===== config.mk =====
export PLATFORM = ihp-sg13g2
export DESIGN_NAME = alu_mc
export DESIGN_NICKNAME = d
export VERILOG_FILES = /design/src/rtl/alu_mc.sv
export SDC_FILE = /design/constraint.sdc
export NUM_CORES = 1
export LEC_CHECK = 0
export ABC_AREA = 1
export BUFFER_PORTS_ARGS = -buffer_cell sg13g2_buf_2
export CORE_MARGIN = 22
export CORE_UTILIZATION = 40
export CTS_CLUSTER_SIZE = 6
export DETAILED_ROUTE_END_ITERATION = 12
export GPL_ROUTABILITY_DRIVEN = 0
export GPL_TIMING_DRIVEN = 0
export HOLD_SLACK_MARGIN = 0.02
export SLEW_MARGIN = 40
export SYNTH_ARGS = -nofsm -noshare
export SYNTH_HDL_FRONTEND = slang
export SYNTH_SLANG_ARGS = --single-unit

===== constraint.sdc =====
create_clock -name clk -period 3.2 [get_ports clk]
set_clock_uncertainty 0.2 [all_clocks]
set_input_delay 0.16 -clock clk [delete_from_list [all_inputs] [get_ports clk]]
set_output_delay 0.16 -clock clk [all_outputs]
set_load 0.02 [all_outputs]

===== src/rtl/alu_mc.sv =====
`default_nettype none
// ============================================================================
// Module   : alu_mc
// Purpose  : Multi-cycle ALU with single-cycle logic/arith ops, shift-add
//            unsigned multiply and restoring unsigned divide.
// Revision : 1.0
// ============================================================================
module alu_mc #(
  parameter int WIDTH = 32
) (
  input  logic             clk,
  input  logic             rst_n,
  input  logic             start,
  input  logic [3:0]       ALUctrlop,
  input  logic [WIDTH-1:0] in0,
  input  logic [WIDTH-1:0] in1,
  output logic [WIDTH-1:0] ALUresult,
  output logic [WIDTH-1:0] hi,
  output logic             Zero,
  output logic             Overflow,
  output logic             busy,
  output logic             done
);

  localparam int CW = (WIDTH > 1) ? $clog2(WIDTH) : 1;

  localparam logic [3:0] c_op_and   = 4'b0000;
  localparam logic [3:0] c_op_or    = 4'b0001;
  localparam logic [3:0] c_op_add   = 4'b0010;
  localparam logic [3:0] c_op_sub   = 4'b0110;
  localparam logic [3:0] c_op_slt   = 4'b0111;
  localparam logic [3:0] c_op_sltu  = 4'b0011;
  localparam logic [3:0] c_op_nor   = 4'b1000;
  localparam logic [3:0] c_op_multu = 4'b1010;
  localparam logic [3:0] c_op_divu  = 4'b1011;

  typedef enum logic [1:0] {
    S_IDLE = 2'd0,
    S_MUL  = 2'd1,
    S_DIV  = 2'd2
  } state_t;

  state_t r_state;
  state_t w_next;

  // Request staged here for one cycle; the operation executes on the next edge.
  logic             r_pend;
  logic [3:0]       r_op;
  logic [WIDTH-1:0] r_a;
  logic [WIDTH-1:0] r_b;

  // Iterative datapath: r_acc = product high / partial remainder,
  // r_q = multiplier shifting out / quotient shifting in.
  logic [WIDTH-1:0] r_acc;
  logic [WIDTH-1:0] r_q;
  logic [CW-1:0]    r_cnt;

  logic             w_is_mul;
  logic             w_is_div_iter;
  logic             w_accept;
  logic             w_last;

  logic [WIDTH-1:0] w_sum;
  logic [WIDTH-1:0] w_diff;
  logic [WIDTH-1:0] w_res;
  logic             w_ovf;

  logic [WIDTH:0]   w_madd;
  logic [WIDTH-1:0] w_mul_acc;
  logic [WIDTH-1:0] w_mul_q;

  logic [WIDTH:0]   w_shift;
  logic [WIDTH:0]   w_dsub;
  logic             w_ge;
  logic [WIDTH-1:0] w_div_acc;
  logic [WIDTH-1:0] w_div_q;

  assign w_is_mul      = (r_op == c_op_multu);
  assign w_is_div_iter = (r_op == c_op_divu) && (r_b != '0);

  // A staged multi-cycle request must block new starts even though busy is
  // still low during the staging cycle.
  assign w_accept = start && (r_state == S_IDLE) &&
                    !(r_pend && (w_is_mul || w_is_div_iter));
  assign w_last   = (r_cnt == CW'(WIDTH - 1));
  assign busy     = (r_state != S_IDLE);

  assign w_sum  = r_a + r_b;
  assign w_diff = r_a - r_b;

  always_comb begin
    w_res = '0;
    w_ovf = 1'b0;
    case (r_op)
      c_op_and:  w_res = r_a & r_b;
      c_op_or:   w_res = r_a | r_b;
      c_op_nor:  w_res = ~(r_a | r_b);
      c_op_add: begin
        w_res = w_sum;
        w_ovf = (r_a[WIDTH-1] == r_b[WIDTH-1]) && (w_sum[WIDTH-1] != r_a[WIDTH-1]);
      end
      c_op_sub: begin
        w_res = w_diff;
        w_ovf = (r_a[WIDTH-1] != r_b[WIDTH-1]) && (w_diff[WIDTH-1] != r_a[WIDTH-1]);
      end
      c_op_slt:  w_res = {{(WIDTH-1){1'b0}}, ($signed(r_a) < $signed(r_b))};
      c_op_sltu: w_res = {{(WIDTH-1){1'b0}}, (r_a < r_b)};
      default:   w_res = '0;
    endcase
  end

  // Shift-add step: add multiplicand when the current multiplier bit is set,
  // then shift the {acc, q} pair right by one.
  assign w_madd    = {1'b0, r_acc} + (r_q[0] ? {1'b0, r_b} : {(WIDTH+1){1'b0}});
  assign w_mul_acc = w_madd[WIDTH:1];
  assign w_mul_q   = {w_madd[0], r_q[WIDTH-1:1]};

  // Restoring step: remainder < divisor keeps the trial difference in WIDTH bits.
  assign w_shift   = {r_acc, r_q[WIDTH-1]};
  assign w_dsub    = w_shift - {1'b0, r_b};
  assign w_ge      = ~w_dsub[WIDTH];
  assign w_div_acc = w_ge ? w_dsub[WIDTH-1:0] : w_shift[WIDTH-1:0];
  assign w_div_q   = {r_q[WIDTH-2:0], w_ge};

  always_ff @(posedge clk or negedge rst_n) begin
    if (!rst_n) r_state <= S_IDLE;
    else        r_state <= w_next;
  end

  always_comb begin
    w_next = r_state;
    case (r_state)
      S_IDLE: begin
        if (r_pend && w_is_mul)           w_next = S_MUL;
        else if (r_pend && w_is_div_iter) w_next = S_DIV;
      end
      S_MUL, S_DIV: begin
        if (w_last) w_next = S_IDLE;
      end
      default: w_next = S_IDLE;
    endcase
  end

  always_ff @(posedge clk or negedge rst_n) begin
    if (!rst_n) begin
      r_pend    <= 1'b0;
      r_op      <= '0;
      r_a       <= '0;
      r_b       <= '0;
      r_acc     <= '0;
      r_q       <= '0;
      r_cnt     <= '0;
      ALUresult <= '0;
      hi        <= '0;
      Zero      <= 1'b1;
      Overflow  <= 1'b0;
      done      <= 1'b0;
    end else begin
      done   <= 1'b0;
      r_pend <= w_accept;
      if (w_accept) begin
        r_op <= ALUctrlop;
        r_a  <= in0;
        r_b  <= in1;
      end
      case (r_state)
        S_IDLE: begin
          if (r_pend) begin
            if (w_is_mul || w_is_div_iter) begin
              r_acc <= '0;
              r_q   <= r_a;
              r_cnt <= '0;
            end else if (r_op == c_op_divu) begin
              ALUresult <= '1;
              hi        <= r_a;
              Zero      <= 1'b0;
              Overflow  <= 1'b0;
              done      <= 1'b1;
            end else begin
              ALUresult <= w_res;
              hi        <= '0;
              Zero      <= (w_res == '0);
              Overflow  <= w_ovf;
              done      <= 1'b1;
            end
          end
        end
        S_MUL: begin
          r_acc <= w_mul_acc;
          r_q   <= w_mul_q;
          r_cnt <= r_cnt + CW'(1);
          if (w_last) begin
            ALUresult <= w_mul_q;
            hi        <= w_mul_acc;
            Zero      <= (w_mul_q == '0);
            Overflow  <= 1'b0;
            done      <= 1'b1;
          end
        end
        S_DIV: begin
          r_acc <= w_div_acc;
          r_q   <= w_div_q;
          r_cnt <= r_cnt + CW'(1);
          if (w_last) begin
            ALUresult <= w_div_q;
            hi        <= w_div_acc;
            Zero      <= (w_div_q == '0);
            Overflow  <= 1'b0;
            done      <= 1'b1;
          end
        end
        default: ;
      endcase
    end
  end

endmodule
`default_nettype wire


=== Word level (Yosys, flattened, before mapping) ===
Cells that the tools add are included.

* Bits in registers: 207
* Bits in latches: 0
* RAM bits: 0
* Memory bits (read-only): 0
* Word-level logic and storage cells: 115
* Memories: 0

* Add/sub/neg operators: 5
* $mul: 0
* Div/mod/pow operators: 0
* Order comparisons: 2
* Eq/ne operators: 22
* Shift operators: 0
* Muxes and demuxes: 44
* Bitwise logic cells: 4
* Reductions and logical operators: 25

{| class="wikitable"
|+ Operator list
! cell !! count
|-
| $mux W32 || 16
|-
| $pmux W32 S3 || 4
|-
| $pmux W32 S7 || 1
|-
| $logic_not A32 Y1 || 3
|-
| $lt A32 B32 Y1 || 2
|-
| $add A32 B32 Y33 || 1
|-
| $sub A33 B32 Y33 || 1
|-
| $add A32 B32 Y32 || 1
|-
| $and A32 B32 Y32 || 1
|-
| $not A32 Y32 || 1
|-
| $or A32 B32 Y32 || 1
|-
| $reduce_bool A32 Y1 || 1
|-
| $sub A32 B32 Y32 || 1
|-
| $eq A4 B4 Y1 const B || 3
|-
| $mux W1 || 12
|-
| $mux W5 || 2
|-
| $pmux W5 S2 || 1
|-
| $eq A4 B2 Y1 const B || 2
|-
| $eq A4 B3 Y1 const B || 2
|-
| $logic_and A1 B1 Y1 || 8
|-
| $ne A2 B2 Y1 const B || 4
|-
| $mux W2 || 3
|-
| $pmux W1 S2 || 3
|-
| $reduce_and A3 Y1 || 2
|-
| 22 further kinds || 26
|}

=== Logic depth before layout (Yosys ltp) ===
* Depth after elaboration: 8
* Depth in mapped cells: 52
* Mapped depth without buffers: 51

=== Least setup slack after synthesis ===
OpenSTA, ideal clock, no wires.

* Path type: flip-flop to flip-flop
* From: reg r_b[1]
* To: reg hi[23]
* Data arrival time: 3.024 ns
* Required time: 2.881 ns
* Setup slack: -0.143 ns
* Stages on the path, launching flop included: 44
* Buffers on the path: 4
* Cell sequence: dfrbpq_1 -> buf_16 -> xor2_1 -> inv_1 -> a21oi_1 -> a21oi_1 -> inv_1 -> o21ai_1 -> nand3_1 -> nand2_1 -> nand2_1 -> a21oi_2 -> nand2b_1 -> a22oi_1 -> nand2_1 -> nand2_1 -> nand2_2 -> o21ai_1 -> [8 not listed] -> nand2_1 -> nand2_1 -> nand2_1 -> nand2_2 -> nand2_1 -> nand2_1 -> nand2_2 -> nand2_1 -> nand2_1 -> nand2_1 -> buf_8 -> buf_16 -> buf_4 -> a21oi_1 -> nand2_1 -> nand2_1 -> nor3_1 -> nor2_1

* Word-level cells in the longest chain between the ends: 5
* Elaborated cells on any way between the ends: 12

{| class="wikitable"
|+ Ends and longest elaborated chain
! item !! RTL line !! text
|-
| start, declared || 50 || <nowiki>logic [WIDTH-1:0] r_b;</nowiki>
|-
| start signal, assigned || 164 || <nowiki>r_b <= in1;</nowiki>
|-
| branches (longest 5 deep; another with $sub A33 B32 Y33) || - ||
|-
| end signal, assigned || 175 || <nowiki>hi <= r_a;</nowiki>
|-
| end signal, assigned || 194 || <nowiki>hi <= w_mul_acc;</nowiki>
|-
| end signal, assigned || 206 || <nowiki>hi <= w_div_acc;</nowiki>
|-
| end, declared || 18 || <nowiki>output logic [WIDTH-1:0] hi,</nowiki>
|}

Parallel ways; which one is timed is not known. The select of a mux whose other input is x is not followed.
A chain may end at the register's enable or synchronous reset.

=== Worst setup path in the final report ===
* From: reg r_b[1]
* To: reg hi[29]

The elaborated chain is that of the path after synthesis.

==> results.ini <==
[run_status]
status=complete, but fails checks
violations=negative setup slack

[synth]
synth_top_area_cell=dfrbpq_1
synth_fp_nets=2526
syn_inst=2455
synthFlopType=dfrbpq_1
syn_area_per_cell_um2=12.39
yosysWarnings=1
synth_area_um2=30410
synth.top_cells.by_area=dfrbpq_1 (33%), nand2_1 (8.6%), nor2_1 (7.4%), a21oi_1 (7.2%), nand3_1 (5.1%)
seq_area_frac_synth_pct=33.35
synth_top_area_share_pct=33.35
ys_seq_elements=207
yosysUniqueCellTypes=35

[setup_path]
cp_max_fo=4
crit_top_cell=nand2_2
worst_ep_required_time_ns=3.20
worstSetupStartpointType=register
endpoint_kind=register
max_stage_delay_ns=0.23
ff2ff_setup_slack_ns=-1.15
critPathKind=register to register
arrival_ns=4.35
crit_slowest_cell=dfrbpq_2

[sta]
maxSlewHeadroom_pct=82.74
setup_ws_ns=-1.147
finalHoldViolations=0
period_needed_ns=4.347
grt_setup_unrepaired=true
final.setup.tns_ns=-68.35
worstMarginPinSlew_ns=0.4327
finalMaxSlewViolations=0
drv_fanout=0
fmax_mhz=230.0
setup_viol=80
hold_ws_ns=0.09696
period_share_pct=135.8

[global_routing]
grt-ovfl-total=0
grt_use_total_pct=12.54
antenna_found_initial=0
grt_pass1_wl_um=146600
grt_max_degree=9
grt_pass1_vias=19580

[clock_network]
cts_tree=built
cts.sinks=207
clk_latency_ns=0.33
htreeDepth=3
clk_pin_slew_ns=0.03
numCtsBuffers=44
cts_root_buffer=buf_8
cts_buffer_depth=3

[drt]
wl_per_cell_um=30.81
dr.first_iter.drc_count=1875
route.layer.metal2.wl_um=45950
totalWireLength_um=101400
wl_metal3_um=44200
via_count=21070
first_pass_iters=5
wl_metal4_um=11060
vias_per_cell=6.400
drc=0
ant_nets=0

[die]
pin_count=139
core_area_um2=74990
die_w_um=319.7
rows=72
die_y_um=319.7
num_tap_cells=0
die_area_um2=102200
initial_core_util_pct=40.55

[final_layout]
diodes=0
fillerInstances=4281
final_cells=3292
drive_gt1_share_pct=20.84
final_util_pct=54.20
final_common_cell=buf_1
final_cell_mix=buf_1 (636), nor2_1 (301), nand2_1 (235)
nets=3353
syn_to_final_growth_pct=33.65

[run]
drv_cap=0

[placement]
dp_cells=2726
place_hpwl_um=74280
port_buffers=138

[hold_path]
hp-class=register to register

[stage by stage]
stage / worst slack (ns) / instance area [um2]
2_1_floorplan: -0.06792 / 30590
3_3_place_gp: -0.9246 / 31840
3_5_place_dp: -1.492 / 32810
4_1_cts: -0.8554 / 39670
5_1_grt: -1.348 / 40640
6_report: -1.147 / 40640
[path summary, 6_finish.rpt]
check                          from      endpoint  cells past startpoint
max reg2reg                  r_b[1]        hi[29]                     42
max                          r_b[1]        hi[29]                     42
min in group asynchronous     rst_n        r_pend                      3
min reg2reg                r_cnt[4]      r_cnt[4]                      2
max in group asynchronous     rst_n  ALUresult[7]                      6
min                        r_cnt[4]      r_cnt[4]                      2
[per-layer routing]
| metal | up-vias | GRT usage (%) | part of all wire, % |
|---|---|---|---|
| Metal1 | 9885 | - | - |
| Metal2 | 9696 | 29.56 | 45 |
| Metal3 | 1462 | 19.93 | 44 |
| Metal4 | 26 | 1.817 | 11 |
| Metal5 | - | 0 | 0.22 |
[flip-flops by register name, summed over array words and instances (netlist names)]
register,cells
r_state,2
ALUresult,32
r_op,4
Overflow,1
r_q,32
r_a,32
r_acc,32
r_cnt,5
r_pend,1
hi,32
done,1
Zero,1
r_b,32
[cells by family (layout without fill, tap and decap cells)]
family | after synthesis | in the layout | synth area share (%)
AOI/OAI and AO/OA | 532 | 532 | 17.08
xor gates and xnor gates | 40 | 40 | 1.910
buffers and inverters | 444 | 1281 | 12.99
DFF | 207 | 207 | 33.35
muxes | 16 | 16 | 0.9548
and+or+nand+nor | 1216 | 1216 | 33.71
[synth_stat cells (14+ instances only)]
cell,number
nand2_2,83
nand4_1,15
inv_2,40
nor2b_1,24
nor3_1,94
nand3b_1,32
nand3_1,170
nand2b_1,56
a22oi_1,67
inv_1,234
buf_1,89
nor2_1,309
nor2_2,36
buf_4,22
xnor2_1,29
a21o_1,40
buf_8,44
dfrbpq_1,207
a221oi_1,14
o21ai_1,166
mux2_1,16
a21oi_1,240
nand2_1,362
[critical path: cells and delay by family, from the launching register on]
| family | cells | cell delay, ns |
|---|---|---|
| flops | 1 | 0.23 |
| buf+inv | 5 | 0.47 |
| compound gates | 3 | 0.38 |
| simple gates | 34 | 2.98 |
[repair_timing]
action                                 in CTS  in global routing
setup endpoints to repair                  77                 82
resized for setup                         139                112
hold buffers                               68                  0
endpoints found under the hold margin      68                  0
setup buffers                             476                140
pin swaps                                  74                 94
[final cells by class]
class	count	area [um2]	share of cell area (%)
Multi-Input combinational cell	1804	17240	42.43
Inverter	278	1651	4.063
Sequential cell	207	10150	24.97
Timing Repair Buffer	782	7100	17.47
Buffer	165	2404	5.916
Clock buffer	56	2094	5.152
Power is left out: the tool's default activity adds up to more than one toggle a clock period on the data nets, which glitch-free logic cannot reach.
